===== src/rtl/gadget_scale.sv =====
// Sequential gadget scaler: multiplies one message coefficient by three gadget
// powers with a bit-serial shift-add, emitting each product mod 2^DATA_WIDTH.
module gadget_scale #(
    parameter int DATA_WIDTH = 32,
    parameter int n_WIDTH    = 8
) (
    input  logic                         clk,
    input  logic                         rst,
    input  logic                         start,
    input  logic signed [DATA_WIDTH-1:0] Mu,
    input  logic signed [DATA_WIDTH-1:0] GPow0,
    input  logic signed [DATA_WIDTH-1:0] GPow1,
    input  logic signed [DATA_WIDTH-1:0] GPow2,
    output logic signed [DATA_WIDTH-1:0] GOut,
    output logic [1:0]                   idx,
    output logic                         valid,
    output logic                         ready,
    output logic                         done
);

    typedef enum logic [1:0] {IDLE, MUL, EMIT, DONE} state_t;

    state_t                      state_q, state_d;
    logic [DATA_WIDTH-1:0]       mu_q, mu_d;
    logic [2:0][DATA_WIDTH-1:0]  gp_q, gp_d;
    logic [DATA_WIDTH-1:0]       acc_q, acc_d;
    logic [n_WIDTH-1:0]          k_q, k_d;
    logic [1:0]                  lvl_q, lvl_d;
    logic [DATA_WIDTH-1:0]       gout_q, gout_d;
    logic [1:0]                  idx_q, idx_d;
    logic                        valid_q, valid_d;
    logic                        done_q, done_d;
    logic                        ready_q, ready_d;
    logic [DATA_WIDTH-1:0]       gsel;
    logic                        mu_bit;

    always_comb begin
        state_d = state_q;
        mu_d    = mu_q;
        gp_d    = gp_q;
        acc_d   = acc_q;
        k_d     = k_q;
        lvl_d   = lvl_q;
        gout_d  = gout_q;
        idx_d   = idx_q;
        valid_d = 1'b0;
        done_d  = 1'b0;
        ready_d = ready_q;

        case (lvl_q)
            2'd0:    gsel = gp_q[0];
            2'd1:    gsel = gp_q[1];
            default: gsel = gp_q[2];
        endcase
        mu_bit = |(mu_q & (DATA_WIDTH'(1) << k_q));

        case (state_q)
            IDLE: begin
                // ready stays low through the done cycle, so a start there is dropped
                if (start && ready_q) begin
                    mu_d    = Mu;
                    gp_d[0] = GPow0;
                    gp_d[1] = GPow1;
                    gp_d[2] = GPow2;
                    acc_d   = '0;
                    k_d     = '0;
                    lvl_d   = 2'd0;
                    ready_d = 1'b0;
                    state_d = MUL;
                end else begin
                    ready_d = 1'b1;
                end
            end
            MUL: begin
                if (mu_bit)
                    acc_d = acc_q + (gsel << k_q);
                k_d = k_q + 1'b1;
                if (k_q == n_WIDTH'(DATA_WIDTH - 1))
                    state_d = EMIT;
            end
            EMIT: begin
                gout_d  = acc_q;
                idx_d   = lvl_q;
                valid_d = 1'b1;
                if (lvl_q == 2'd2) begin
                    state_d = DONE;
                end else begin
                    lvl_d   = lvl_q + 2'd1;
                    acc_d   = '0;
                    k_d     = '0;
                    state_d = MUL;
                end
            end
            DONE: begin
                done_d  = 1'b1;
                state_d = IDLE;
            end
            default: state_d = IDLE;
        endcase
    end

    always_ff @(posedge clk or negedge rst) begin
        if (!rst) begin
            state_q <= IDLE;
            mu_q    <= '0;
            gp_q    <= '0;
            acc_q   <= '0;
            k_q     <= '0;
            lvl_q   <= '0;
            gout_q  <= '0;
            idx_q   <= '0;
            valid_q <= 1'b0;
            done_q  <= 1'b0;
            ready_q <= 1'b1;
        end else begin
            state_q <= state_d;
            mu_q    <= mu_d;
            gp_q    <= gp_d;
            acc_q   <= acc_d;
            k_q     <= k_d;
            lvl_q   <= lvl_d;
            gout_q  <= gout_d;
            idx_q   <= idx_d;
            valid_q <= valid_d;
            done_q  <= done_d;
            ready_q <= ready_d;
        end
    end

    assign GOut  = gout_q;
    assign idx   = idx_q;
    assign valid = valid_q;
    assign done  = done_q;
    assign ready = ready_q;

endmodule

===== config.mk =====
export PLATFORM = asap7
export DESIGN_NAME = gadget_scale
export DESIGN_NICKNAME = d
export VERILOG_FILES = /design/src/rtl/gadget_scale.sv
export SDC_FILE = /design/constraint.sdc
export NUM_CORES = 1
export LEC_CHECK = 0
export BUFFER_PORTS_ARGS = -buffer_cell BUFx2_ASAP7_75t_R
export CAP_MARGIN = 30
export CORE_MARGIN = 2.5
export CORE_UTILIZATION = 60
export CORNER = BC
export DETAILED_ROUTE_END_ITERATION = 8
export PLACE_DENSITY = 0.84
export SLEW_MARGIN = 20
export SYNTH_ARGS = -nofsm -noshare
export SYNTH_HDL_FRONTEND = slang
export SYNTH_SLANG_ARGS = --single-unit

===== constraint.sdc =====
# times in ps, capacitances in fF
create_clock -name clk -period 1281 [get_ports clk]
set_input_delay 0 -clock clk [delete_from_list [all_inputs] [get_ports clk]]
set_output_delay 0 -clock clk [all_outputs]
set_load 1 [all_outputs]

# Yosys cells after proc, flatten, opt, wreduce, memory -nomap -nowiden
# Index checks and enable logic that the tools add are counted.
dict set report word_totals {
  ff_bits 209
  latchBits 0
  ramBits 0
  mem_bits_ro 0
  inputBits 131
  output_inout_bits 37
  elab_cells 58
  n_memories 0
}
dict set report classes {
  addsub 3
  mul 0
  div 0
  n_lt_le_gt_ge 0
  n_eq_ne 10
  shift 2
  muxes 18
  bitwise_logic 1
  reduce_logical 11
}
# cell n
set op_table {}
lappend op_table {{$mux W32} 3}
lappend op_table {{$pmux W32 S3} 1}
lappend op_table {{$pmux W32 S2} 1}
lappend op_table {{$add A32 B32 Y32} 1}
lappend op_table {{$and A32 B32 Y32} 1}
lappend op_table {{$reduce_or A32 Y1} 1}
lappend op_table {{$shl A1 B8 Y32 const A} 1}
lappend op_table {{$shl A32 B8 Y32} 1}
lappend op_table {{$pmux W8 S3} 1}
lappend op_table {{$mux W8} 2}
lappend op_table {{$mux W2} 5}
lappend op_table {{$add A8 B1 Y8 const B} 1}
lappend op_table {{$eq A8 B5 Y1 const B} 1}
lappend op_table {{$ne A2 B2 Y1 const B} 4}
lappend op_table {{$pmux W2 S4} 1}
lappend op_table {{$eq A2 B2 Y1 const B} 3}
lappend op_table {{$reduce_and A3 Y1} 2}
lappend op_table {{$eq A2 B1 Y1 const B} 2}
lappend op_table {{$logic_not A2 Y1} 2}
lappend op_table {{$pmux W2 S2} 1}
lappend op_table {{$reduce_and A2 Y1} 2}
lappend op_table {{$reduce_and A4 Y1} 1}
lappend op_table {{$mux W1} 3}
lappend op_table {{$reduce_bool A3 Y1} 1}
lappend op_table {{other kinds (3)} 3}

# Depth between registers and ports, before layout
# Gate-level depths: netlist of run 1.
dict set report depth {
  word_depth 6
  mapped_depth 20
}

# Worst setup path before layout of run 1
# No wires, ideal clock.
dict set report synth_path {
  path_type {reg-to-reg}
  startpoint {register lvl_q[1]}
  endpoint {register acc_q[28]}
  setup_ps 5.8
  arrival_time_ps 451.7
  path_slack_ps 823.6
  path_stages_with_launch 20
  path_buffers 1
  path_cell_list {DFFASRHQNx1 > BUFx3 > AND4x2 > OA211x2 > AO21x1 > OR2x2 > AND3x1 > FAx1 > INVx1 > AND3x1 > AO221x1 > AO32x1 > AO32x1 > OA211x2 > OA211x2 > OA31x2 > OA211x2 > OA21x2 > OA211x2 > AO221x1}
}
dict set report synth_via {
  elab_chain_cells 6
  elab_cells_between_ends 10
}
# element line_no
set synth_lines {}
lappend synth_lines {{start: declaration} 28} ;# logic [1:0] lvl_q, lvl_d;
lappend synth_lines {{start signal: assignment} 121} ;# lvl_q <= lvl_d;
lappend synth_lines {{$eq A2 B1 Y1 or $logic_not A2 Y1 (tied branches)} 50} ;# case (lvl_q)
lappend synth_lines {{$pmux W32 S2} 50}
lappend synth_lines {{$shl A32 B8 Y32} 76} ;# acc_d = acc_q + (gsel << k_q);
lappend synth_lines {{$add A32 B32 Y32} 76}
lappend synth_lines {{$mux W32} 75} ;# if (mu_bit)
lappend synth_lines {{$pmux W32 S3} 57} ;# case (state_q)
lappend synth_lines {{end signal: assignment} 107} ;# acc_q <= '0;
lappend synth_lines {{end signal: assignment} 119} ;# acc_q <= acc_d;
lappend synth_lines {{end: declaration} 26} ;# logic [DATA_WIDTH-1:0] acc_q, acc_d;
# Several ways; a longest one is shown, not always the timed one. The select of a mux whose other input is x is not followed.
# A chain may end at the register's enable or synchronous reset.

# Final worst setup path of run 1
dict set report layout_path {
  startpoint {register k_q[1]}
  endpoint {register acc_q[31]}
}
dict set report layout_via {
  elab_chain_cells 5
  elab_cells_between_ends 9
}
# element line_no
set layout_lines {}
lappend layout_lines {{start: declaration} 27} ;# logic [n_WIDTH-1:0] k_q, k_d;
lappend layout_lines {{start signal: assignment} 120} ;# k_q <= k_d;
lappend layout_lines {{parallel branches: the longest is 5 deep, another holds $add A32 B32 Y32} -}
# Several ways; the timed one is not identified. The select of a mux whose other input is x is not followed.

==> results, run 1 <==
- The flow ran to the end, and the final reports show no timing, DRC or antenna violations.
- Derived from the worst setup path, the maximum achievable clock frequency is 1639 MHz.
- Buffers inserted during clock tree synthesis total 25.
- The largest voltage drop on the vdd net is 3524 uV.
- Dividing the detail-routed via count by the number of cells gives 8.656.
- The power per standard cell area is 9120 mW/mm^2.
- The max-cap violation count is 0.
- The die covers 579.0 um^2.
- The setup slack after layout is 670.8 ps.
- The clock root buffer master is BUFx4.
- TritonCTS built the clock tree.
- Dividing the final minimum period by the clock period gives 47.64%.
- The insertion delay to the later sink of the worst-skew pair is 81 ps.
- The first-pass GRT wire length is 10.00 mm.
- The total length of routed M4 wires is 1.792 mm.
- The leakage component of the power is 165.8 nW.
- The worst setup path is captured at a flop.
- The core region area is 354.1 um^2.
- Entering global routing, the biggest net connects 117 pins.
- The count of endpoints failing setup in the final report is 0.
- The final routed wire length divided by cell count is 3.066 um.
- The most used flip-flop cell after synthesis is DFFASRHQNx1.
- The number of global-route vias before repair is 18,150.
- In the final routing, the length of wire on M2 measures 1.935 mm.
- The number of antenna diodes in the final layout is 0.
- For this run, the number of Yosys warnings is 1.
- The share of final-layout standard cells stronger than drive strength 1 is 51.89%.
- Setup repair after global routing left no endpoint under its margin.
- The estimated wirelength of the detail-placed design is 4.163 mm.
- Compared with the post-synthesis result, the final layout area differs by 37.11%.
- The floorplan row count is 69.
- The post-detailed-route DRC marker count is 0.
- The global placer's final weighted congestion is 0.6262.
- Signal routing reaches up to M7.
- For the pin with the worst max-slew slack, the measured transition is 238.1 ps.
- The synthesis-stage register bit count is 209.
- AO21x1 is the most common cell in the netlist.
- Counting distinct cell types in the post-synthesis netlist gives 47.
- The area share of the largest cell type after synthesis is 36.34%.
- The initial utilization of the core area, before any placement, comes to 61.57%.
- The endpoint arrival time on the critical path is 677 ps.
- The count of vias placed by the detailed router is 24,570.
- In this run, the number of DRC markers left after iteration 0 of detailed routing was 1,164.
- Summed over all layers, the global routing overflow is 0.
- The clock sink count is 209.
- In the synthesized netlist the async set-or-reset flop fraction comes to 100.0%.
- For this run, the post-layout net count is 2,813.
- The number of standard cells after synthesis is 1,629.
- In the final timing run, aggregate negative setup slack is 0 ps.
- The final count of pins violating max slew is 0.
- From bottom edge to top edge, the die measures 24.06 um.
- The worst setup timing slack at the placement stage is 688.3 ps.
- During placement, the flow inserted port buffers numbering 167.
- The floorplan step set the die width to 24.06 um.
- The final setup skew is 10.85 ps.
- For this design the top-level I/O count stands at 168.
- The time the final worst path needs with I/O delays and setup is 610.2 ps.
- The number of failing hold endpoints at the final stage was 0.
- Global routing used 13.15% of the available tracks across all layers.
- The largest fanout on the critical path is 29.
- The worst setup path is launched from a flop.
- Wire segments on M3 add up to 4.107 mm in the final route.
- The post-CTS setup buffer count is 0.
- The leading area contributor after synthesis is DFFASRHQNx1.
- Ranked by total cell area, the synthesized netlist is headed by DFFASRHQNx1 (36%), AO21x1 (8.7%), NOR2x1 (4.9%).
- After synthesis, flip-flops and latches occupy 36.34% of the total area.
- The routed wire length is 8.701 mm.
- In the synthesized netlist, the cells that appear most often are AO21x1 (217), DFFASRHQNx1 (209), INVx1 (128).
- For the worst setup path, the data required time is 1348 ps.
- The worst hold path belongs to the class in -> reg.
- The worst pin sits at a relative slew slack of 25.60%.
- The cell area that synthesis handed to floorplanning was 218.0 um^2.
- The maximum count of clock buffers along a single path is 3.
- The average cell area after synthesis is 0.1338 um^2.
- The antenna violation net count after detailed routing is 0.
- The critical path class is reg -> reg.
- In this run the number of H-tree levels came out at 1.
- The number of iterations in the first detailed-routing pass is 5.
- The layout has 1,019 filler cells.
- After clock tree synthesis, the clock-pin slew on the worst setup and hold paths is 16 ps.
==> cells in the final DEF (no fill, tap or decap), types with 30 or more instances in the layout <==
master,n
BUFx2,911
AO21x1,217
DFFASRHQNx1,209
TIEHIx1,209
INVx1,128
NOR2x1,121
AND2x2,111
OA21x2,92
OR3x1,87
NAND2x1,79
AND3x1,59
OA211x2,53
XNOR2x2,33
OA33x2,33
AO32x1,31
BUFx8,30
==> metrics by stage <==
| stage | std cells | instance area (um^2) | power (mW) | util (%) | hold WS (ps) |
|---|---|---|---|---|---|
| after floorplan | 1837 | 227.1 | 2.037 | - | -25.79 |
| after global placement | 2045 | 236.0 | 2.196 | 66.65 | 14.73 |
| after detailed placement | 2047 | 236.4 | 2.223 | 66.76 | 14.93 |
| after CTS | 2512 | 274.1 | 2.557 | 77.40 | -52.87 |
| after global routing | 2838 | 298.9 | 2.749 | 84.42 | 4.200 |
| final | 2838 | 298.9 | 2.726 | 84.42 | 5.632 |
==> layer usage <==
| metal | vias to the layer above | global-route usage (%) |
|---|---|---|
| M1 | 7744 | - |
| M2 | 11890 | 27.05 |
| M3 | 3982 | 28.48 |
| M4 | 884 | 4.650 |
| M5 | 63 | 3.578 |
| M6 | 6 | 0 |
| M7 | - | 0 |
==> state kept, by name (all words and copies together) (netlist names) <==
name	count
k_q	8
valid	1
gp_q	96
state_q	2
mu_q	32
GOut	32
idx	2
acc_q	32
done	1
ready	1
lvl_q	2
==> power by group <==
group	internal, mW	switching, mW
clock network	0.137	0.103
registers	0.379	0.125
logic	0.962	1.02
==> area by class of cell <==
| type | instances | area [um^2] | share of cell area, % |
|---|---|---|---|
| timing repair buffer | 923 | 68.85 | 23.03 |
| tie | 209 | 9.142 | 3.058 |
| tap | 138 | 4.024 | 1.346 |
| clock inverter | 4 | 0.3645 | 0.1219 |
| multi-input combinational | 1185 | 125.0 | 41.81 |
| clock buffer | 42 | 6.751 | 2.258 |
| sequential | 209 | 79.23 | 26.50 |
| inverter | 128 | 5.599 | 1.873 |
==> kinds of logic (layout without fill, tap and decap cells) <==
| logic type | count (synthesis) | count (layout) | synth area share [%] |
|---|---|---|---|
| buf+inv | 234 | 1097 | 6.319 |
| compound gates | 586 | 586 | 30.37 |
| simple gates | 527 | 527 | 21.91 |
| flops | 209 | 209 | 36.34 |
| xor+xnor | 50 | 50 | 3.685 |
| other cells | 1 | 209 | 0.02006 |
| fa+ha+maj | 22 | 22 | 1.357 |
==> critical path: stages (launching register included) <==
cell and delay (ps):
DFFASRHQNx1 112, INVx1 90, NAND2x1 91, OA33x2 42, OA21x2 24, AO221x1 37, XNOR2x2 30, AND2x2 19
AND5x1 30, AO32x1 23, OA21x2 19, NOR3x1 14, OA211x2 25, AO221x1 23
==> worst paths after layout <==
kind	startpoint	end	slack [ps]	depth (start not counted)
min in group asynchronous	rst	state_q[0]$_DFFE_PN0P_	9	6
max in group asynchronous	rst	gp_q[30]$_DFFE_PN0P_	1200	8
min	GPow0[26]	gp_q[26]$_DFFE_PN0P_	6	8
max	k_q[1]$_DFFE_PN0P_	acc_q[31]$_DFFE_PN0P_	671	13
min reg2reg	acc_q[1]$_DFFE_PN0P_	acc_q[1]$_DFFE_PN0P_	40	1
max reg2reg	k_q[1]$_DFFE_PN0P_	acc_q[31]$_DFFE_PN0P_	671	13
==> repair_timing <==
action / 4_1_cts / 5_1_grt
gates resized for setup: 0 / 0
hold buffers: 419 / 321
endpoints found under the hold margin: 230 / 230
No activity file was read; power rests on OpenSTA's default activity.
==> run 2, diff against run 1 <==
--- a/config.mk
+++ b/config.mk
@@ -8,10 +8,10 @@
 export BUFFER_PORTS_ARGS = -buffer_cell BUFx2_ASAP7_75t_R
 export CAP_MARGIN = 30
 export CORE_MARGIN = 2.5
-export CORE_UTILIZATION = 60
+export CORE_UTILIZATION = 55
 export CORNER = BC
 export DETAILED_ROUTE_END_ITERATION = 8
-export PLACE_DENSITY = 0.84
+export PLACE_DENSITY = 0.82
 export SLEW_MARGIN = 20
 export SYNTH_ARGS = -nofsm -noshare
 export SYNTH_HDL_FRONTEND = slang
==> constraint.sdc (replaced) <==
# times in ps, capacitances in fF
create_clock -name clk -period 530 [get_ports clk]
set_input_delay 0 -clock clk [delete_from_list [all_inputs] [get_ports clk]]
set_output_delay 0 -clock clk [all_outputs]
set_load 1 [all_outputs]
==> results, run 2 (synthesized netlist as in run 1, its figures left out) <==
- The setup slack after layout is 23.45 ps (-647.3 ps).
- The number of buffers created by CTS was 25 (unchanged).
- The critical path class is reg -> reg.
- The pin count of the biggest net entering global routing was 81 (-31%).
- The detailed-route vias per instance came to 7.991 (-7.7%).
- The maximum achievable frequency is 1974 MHz (+20%).
- The relative max-transition margin is 48.85% (+23 points).
- The power per standard cell area is 21,480 mW/mm^2 (+140%).
- The final routed wire length divided by cell count is 2.759 um (-10%).
- The final-stage net count came to 2,829 (+0.57%).
- The global routing M2 resource utilization is 25.00% (-2.1 points).
- The global-route M4 utilization was 3.821% (-0.83 points).
- The final period utilization is 95.57% (+48 points).
- The die extent in y came to 24.91 um (+3.5%).
- The largest fanout on the critical path is 13 (-55%).
- The critical path endpoint category is a flop.
- The wire length on M2 came to 1.973 mm (+2.0%).
- The first-pass GRT wire length was 9.703 mm (-3.0%).
- The number of flip-flops under the largest register name is 96 (unchanged).
- The max-cap violation count is 0 (unchanged).
- The final setup skew is 7.136 ps (-3.717 ps).
- The slowest stage cell on the critical path is DFFASRHQNx1.
- The required time at the worst-slack endpoint came to 602 ps (-746 ps).
- The cell family contributing the most delay on the critical path is compound AO/OA/AOI/OAI gates.
- The clock-pin slew of the registers on the worst-case setup and hold paths is 15 ps (about the same).
- TritonCTS built the clock tree.
- The endpoint arrival time on the critical path is 579 ps (-98 ps).
- The signal on the critical path passes through AND2x2 -> AND3x1 -> AO21x1 -> OR2x2 -> AND3x1 -> FAx1 -> INVx1 -> AND3x1 -> AO221x1 -> AO32x1 -> AO32x1 -> OA211x2 -> OA211x2 -> OA31x2 -> OA211x2 -> OA21x2 -> OA211x2 -> AO221x1.
- The library cells used most frequently in the layout, excluding fill and tap cells, are BUFx2 (911), AO21x1 (217), DFFASRHQNx1 (209), TIEHIx1 (209), INVx1 (128).
- STA classifies the critical path startpoint as a flop.
- The final global-route overflow total is 0 (unchanged).
- By instance count, the cell type seen most on the critical path is OA211x2.
- The number of H-tree levels came to 1 (unchanged).
- Counting flops per register, the top entry is gp_q.
- The tree is rooted in a BUFx4.
- The count of vias placed by the detailed router is 22,850 (-7.0%).
- The floorplan row count is 73 (+5.8%).
- The leakage component of the power is 165.3 nW (-0.31%).
- The share of final-layout standard cells stronger than drive strength 1 came to 52.12% (+0.23 points).
- The overall die area is 620.5 um^2 (+7.2%).
- The worst setup timing slack at the placement stage is 31.19 ps (-657.1 ps).
- The core region area was 391.7 um^2 (+11%).
- The time the final worst path needs with I/O delays and setup is 506.5 ps (-103.7 ps).
- The number of failing hold endpoints at the final stage is 0 (unchanged).
- The die extent in x is 24.91 um (+3.5%).
- The M3 global-route usage was 26.17% (-2.3 points).
- The largest voltage drop on the vdd net was 9817 uV (+180%).
- The class of the tightest hold or removal check is in -> async.
- The layout overhead on the synthesized area is 37.21% (about the same).
- The total length of routed M4 wires is 1.453 mm (-19%).
- The routed wire length is 7.888 mm (-9.3%).
- The global placer's final weighted congestion came to 0.6552 (+4.6%).
- The slew at the pin with the worst max-slew slack is 163.7 ps (-74.41 ps).
- The run finished with clean final reports.
- The number of diodes added for antenna fixing is 0 (unchanged).
- The insertion delay to the later sink of the worst-skew pair is 78 ps (-3 ps).
- The maximum count of clock buffers along a single path came to 3 (unchanged).
- The boundary pin count came to 168 (unchanged).
- The starting utilization of the core area was 55.67% (-5.9 points).
- The number of iterations in the first detailed-routing pass came to 5 (unchanged).
- The clock sink count is 209 (unchanged).
- The estimated wirelength of the detail-placed design is 4.290 mm (+3.0%).
- The wire length on M3 is 3.944 mm (-4.0%).
- The busiest layer in global routing is M3.
- The violation count after the first detailed-route iteration was 968 (-17%).
- The largest stage delay on the critical path is 73 ps (-39 ps).
- The number of I/O port buffers is 167 (unchanged).
- The library cell used most frequently in the layout, excluding fill and tap cells, is BUFx2.
- Setup repair after global routing left no endpoint under its margin.
- The post-detailed-route DRC marker count is 0 (unchanged).
- The antenna violation net count after detailed routing is 0 (unchanged).
- The post-route setup TNS came to 0 ps (unchanged).
- The final count of pins violating max slew came to 0 (unchanged).
- The number of global-route vias before repair is 17,840 (-1.7%).
- The overall track demand over capacity in global routing is 11.97% (-1.2 points).
- The count of buffer and inverter cells on the critical path is 1 (unchanged).
- The count of endpoints failing setup in the final report is 0 (unchanged).
run 2: cell types whose count changed in the layout (fill, tap and decap cells not counted), sizes merged:
cell	change
INV	-2
BUF	+15
run 2: power breakdown:
group	internal, mW	switching (mW)
combinational	2.30	2.40
sequential	0.916	0.265
clock	0.314	0.233
total	3.53	2.89
run 2: layout make-up:
type / count / area [um^2]
inverter: 128 / 5.599
tie: 209 / 9.142
sequential: 209 / 79.23
multi-input combinational: 1185 / 125.0
timing repair buffer: 939 / 69.28
fill: 1504 / 92.51
clock buffer: 41 / 6.517
clock inverter: 2 / 0.1458
tap: 146 / 4.257
run 2: what timing repair did:
action | 4_1_cts | 5_1_grt
hold buffers | 425 | 315
setup buffers | 0 | 0
endpoints found under the setup margin | 0 | 0
endpoints found under the hold margin | 221 | 333
run 2: metrics by stage:
step                      hold slack, ps  power, mW  cell area (um^2)  std cells  util [%]
after floorplan                   -25.79      4.924             227.1       1837         -
final                              3.927      6.426             299.2       2859     76.38
after global routing               5.639      6.540             299.2       2859     76.38
after global placement             14.77      5.318             238.5       2076     60.88
after CTS                         -40.57      6.147             276.2       2544     70.52
after detailed placement           14.98      5.362             238.5       2076     60.88
run 2: layer usage:
layer / up-vias / share of wire [%]
M1: 7774 / -
M2: 11550 / 25
M3: 2997 / 50
M4: 506 / 18
M5: 21 / 6.4
M6: 0 / 0.15
M7: - / 0
run 2: worst paths after layout:
path                                      start               endpoint  slack (ps)  cells after the start
max                          k_q[0]$_DFFE_PN0P_  acc_q[28]$_DFFE_PN0P_          23                     18
min                                         rst   gp_q[18]$_DFFE_PN0P_           4                      6
max reg2reg                  k_q[0]$_DFFE_PN0P_  acc_q[28]$_DFFE_PN0P_          23                     18
min reg2reg                acc_q[3]$_DFFE_PN0P_   acc_q[3]$_DFFE_PN0P_          39                      1
max in group asynchronous                   rst      ready$_DFFE_PN1P_         424                      7
min in group clk                         Mu[16]   mu_q[16]$_DFFE_PN0P_           8                      8
run 2: worst min-delay path: cells and delay by family:
| kind | cells | cell delay, ps |
|---|---|---|
| buffers and inverters | 6 | 105 |
==> run 3, diff against run 2 <==
--- a/config.mk
+++ b/config.mk
@@ -8,10 +8,10 @@
 export BUFFER_PORTS_ARGS = -buffer_cell BUFx2_ASAP7_75t_R
 export CAP_MARGIN = 30
 export CORE_MARGIN = 2.5
-export CORE_UTILIZATION = 55
+export CORE_UTILIZATION = 60
 export CORNER = BC
 export DETAILED_ROUTE_END_ITERATION = 8
-export PLACE_DENSITY = 0.82
+export PLACE_DENSITY = 0.87
 export SLEW_MARGIN = 20
 export SYNTH_ARGS = -nofsm -noshare
 export SYNTH_HDL_FRONTEND = slang
==> constraint.sdc (replaced) <==
# times in ps, capacitances in fF
create_clock -name clk -period 590 [get_ports clk]
set_input_delay 0 -clock clk [delete_from_list [all_inputs] [get_ports clk]]
set_output_delay 0 -clock clk [all_outputs]
set_load 1 [all_outputs]
==> results, run 3 (synthesized netlist as in run 1, its figures left out) <==
- The internal power component was 3.168 mW (-10%).
- The starting utilization of the core area is 61.57% (+5.9 points).
- The number of flip-flops under the largest register name was 96 (unchanged).
- The insertion delay to the later sink of the worst-skew pair was 83 ps (+5 ps).
- The largest fanout on the critical path is 18 (+5).
- The number of placed instances with taps included is 2,057 (-0.92%).
- Compared with the post-synthesis result, the final layout area differs by 36.68%.
- The share of final-layout standard cells stronger than drive strength 1 came to 51.92% (-0.19 points).
- The CTS tree is built.
- The design area is 298.0 um^2 (-0.39%).
- The run finished with clean final reports.
- The worst hold path begins at GPow2[5].
- The endpoint arrival time on the critical path is 601 ps (+22 ps).
- The post-route setup TNS is 0 ps (unchanged).
- The final global-route overflow total was 0 (unchanged).
- The worst setup timing slack at the placement stage is 90.30 ps (+59.10 ps).
- The overall track demand over capacity in global routing was 13.41% (+1.4 points).
- By startpoint and endpoint, the worst setup path is classified as reg -> reg.
- The number of cells traversed by the worst register-to-register path came to 15 (-3).
- The final setup skew is 13.02 ps (+5.880 ps).
- The number of global-route vias before repair came to 18,260 (+2.4%).
- The maximum count of clock buffers along a single path is 3 (unchanged).
- The global routing M2 resource utilization is 27.79% (+2.8 points).
- The overall die area is 579.0 um^2 (-6.7%).
- The fill cell instance count of the final layout is 975 (-35%).
- The final routed wire length divided by cell count came to 3.077 um (+12%).
- The die extent in y is 24.06 um (-3.4%).
- The clock network fraction of design power came to 8.5% (about the same).
- The global-route M4 utilization was 4.346% (+0.52 points).
- The number of failing hold endpoints at the final stage is 0 (unchanged).
- The die extent in x is 24.06 um (-3.4%).
- The share of total power in combinational logic is 73.0% (about the same).
- The class of the tightest hold or removal check is in -> reg.
- The floorplan row count is 69 (-5.5%).
- The worst setup path is launched from a flop.
- The M3 global-route usage is 28.92% (+2.8 points).
- The final count of pins violating max slew is 0 (unchanged).
- The number of buffers created by CTS came to 25 (unchanged).
- The setup slack after layout is 58.16 ps (+34.71 ps).
- The core region area is 354.1 um^2 (-9.6%).
- The max-cap violation count is 0 (unchanged).
- The global placer's final weighted congestion is 0.6942 (+6.0%).
- The boundary pin count is 168 (unchanged).
- The number of hold buffers added after cts was 424 (-0.24%).
- The total length of routed M4 wires is 1.820 mm (+25%).
- The number of iterations in the first detailed-routing pass came to 6 (+1).
- The sequential share of power came to 18.5% (about the same).
- The clock-pin slew of the registers on the worst-case setup and hold paths is 15 ps (about the same).
- The leakage component of the power is 164.2 nW (-0.64%).
- The maximum achievable frequency is 1880 MHz (-4.8%).
- The first-pass GRT wire length is 10.18 mm (+4.9%).
- In this run the critical register-to-register path is launched from k_q[0]$_DFFE_PN0P_.
- The wire length on M3 is 4.121 mm (+4.5%).
- The count of endpoints failing setup in the final report is 0 (unchanged).
- The estimated wirelength of the detail-placed design was 4.211 mm (-1.8%).
- The largest voltage drop on the vdd net is 8040 uV (-18%).
- The post-route non-filler standard cell count came to 2,840 (-0.66%).
- STA classifies the critical path endpoint as a flop.
- The register-to-register setup slack is 58 ps (+35 ps).
- The critical path goes through AND2x2 -> NAND3x1 -> BUFx6f -> OAI22x1 -> OA33x2 -> AO32x1 -> AO21x1 -> AND2x2 -> OA211x2 -> AO21x1 -> AO32x1 -> OA21x2 -> OA21x2 -> OA211x2 -> AO221x1.
- The violation count after the first detailed-route iteration came to 1,392 (+44%).
- The sink of the worst hold path is gp_q[69]$_DFFE_PN0P_.
- The number of diodes added for antenna fixing came to 0 (unchanged).
- The end-of-flow core utilization was 84.15% (+7.8 points).
- The post-detailed-route DRC marker count came to 0 (unchanged).
- The final period utilization is 90.14% (-5.4 points).
- The cell area reported after detailed placement is 237.4 um^2 (-0.45%).
- The detailed-route vias per instance is 8.679 (+8.6%).
- The count of vias placed by the detailed router is 24,650 (+7.9%).
- The number of I/O port buffers came to 167 (unchanged).
- Counting flops per register, the top entry is gp_q.
- The busiest layer in global routing is M3.
- The slowest stage cell on the critical path is DFFASRHQNx1.
- CTS placed an instance of BUFx4 at the clock tree root.
- The terminus of the critical flop-to-flop path is acc_q[31]$_DFFE_PN0P_.
- The overall power after layout was 5.884 mW (-8.4%).
- The antenna violation net count after detailed routing is 0 (unchanged).
- The slew at the pin with the worst max-slew slack was 230.6 ps (+66.97 ps).
- Leaving out fill and tap cells, the most frequent cells in the layout are BUFx2 (912), AO21x1 (217), DFFASRHQNx1 (209), TIEHIx1 (209), INVx1 (128).
- The worst hold slack is 2.134 ps (-1.793 ps).
- The pin count of the biggest net entering global routing is 83 (+2.5%).
- The clock sink count is 209 (unchanged).
- The time the final worst path needs with I/O delays and setup is 531.8 ps (+25.29 ps).
- The wire length on M2 is 1.944 mm (-1.5%).
- The power per standard cell area is 19,750 mW/mm^2 (-8.1%).
- The relative max-transition margin is 27.93% (-21 points).
- The routed wire length was 8.739 mm (+11%).
- The required time at the worst-slack endpoint is 659 ps (+57 ps).
- The post-CTS setup buffer count came to 0 (unchanged).
- The number of H-tree levels came to 1 (unchanged).
- The number of resized instances in the post-cts repair step is 0.
- The switching power share of the total is 46.15% (+1.1 points).
- The final-stage net count is 2,818 (-0.39%).
- The worst hold path passes through 8 cells.
- Setup repair after global routing left no endpoint under its margin.
- Leaving out fill and tap cells, the most frequent cell in the layout is BUFx2.
- The largest stage delay on the critical path is 78 ps (+5 ps).
- The net switching power figure came to 2.716 mW (-6.1%).
[run 3: per-layer routing]
metal	vias to the layer above	share of wire, %
M4	961	21
M2	11790	22
M1	7752	-
M3	4027	47
M7	-	0.39
M6	22	0.61
M5	92	8.7
[run 3: critical path: cells and delay by family (launching register included)]
family          cells  cell delay [ps]
buf+inv             1               34
simple gates        3              107
flops               1               78
compound gates     11              291
[run 3: cell type report]
type | count | area [um^2] | area share (%)
multi-input combinational | 1185 | 125.0 | 41.94
sequential | 209 | 79.23 | 26.59
timing repair buffer | 928 | 68.34 | 22.93
tie | 209 | 9.142 | 3.068
clock buffer | 40 | 6.401 | 2.148
inverter | 128 | 5.599 | 1.879
tap | 138 | 4.024 | 1.350
clock inverter | 3 | 0.2770 | 0.09296
[run 3: worst max path at each step]
stage | start | slack [ps] | to
after floorplan | lvl_q[1]$_DFFE_PN0P_ | 133 | acc_q[28]$_DFFE_PN0P_
after global placement | k_q[0]$_DFFE_PN0P_ | 96 | acc_q[28]$_DFFE_PN0P_
after detailed placement | k_q[0]$_DFFE_PN0P_ | 90 | acc_q[28]$_DFFE_PN0P_
after CTS | k_q[0]$_DFFE_PN0P_ | 88 | acc_q[31]$_DFFE_PN0P_
after global routing | k_q[0]$_DFFE_PN0P_ | 61 | acc_q[31]$_DFFE_PN0P_
final | k_q[0]$_DFFE_PN0P_ | 58 | acc_q[31]$_DFFE_PN0P_
[run 3: power groups by stage]
stage                     sequential [mW]  combinational [mW]  clock [mW]
after detailed placement             1.05                3.76           0
after floorplan                     0.989                3.43           0
after global routing                 1.09                4.34       0.508
final                                1.09                4.30       0.501
after CTS                            1.04                4.00       0.478
after global placement               1.05                3.71           0
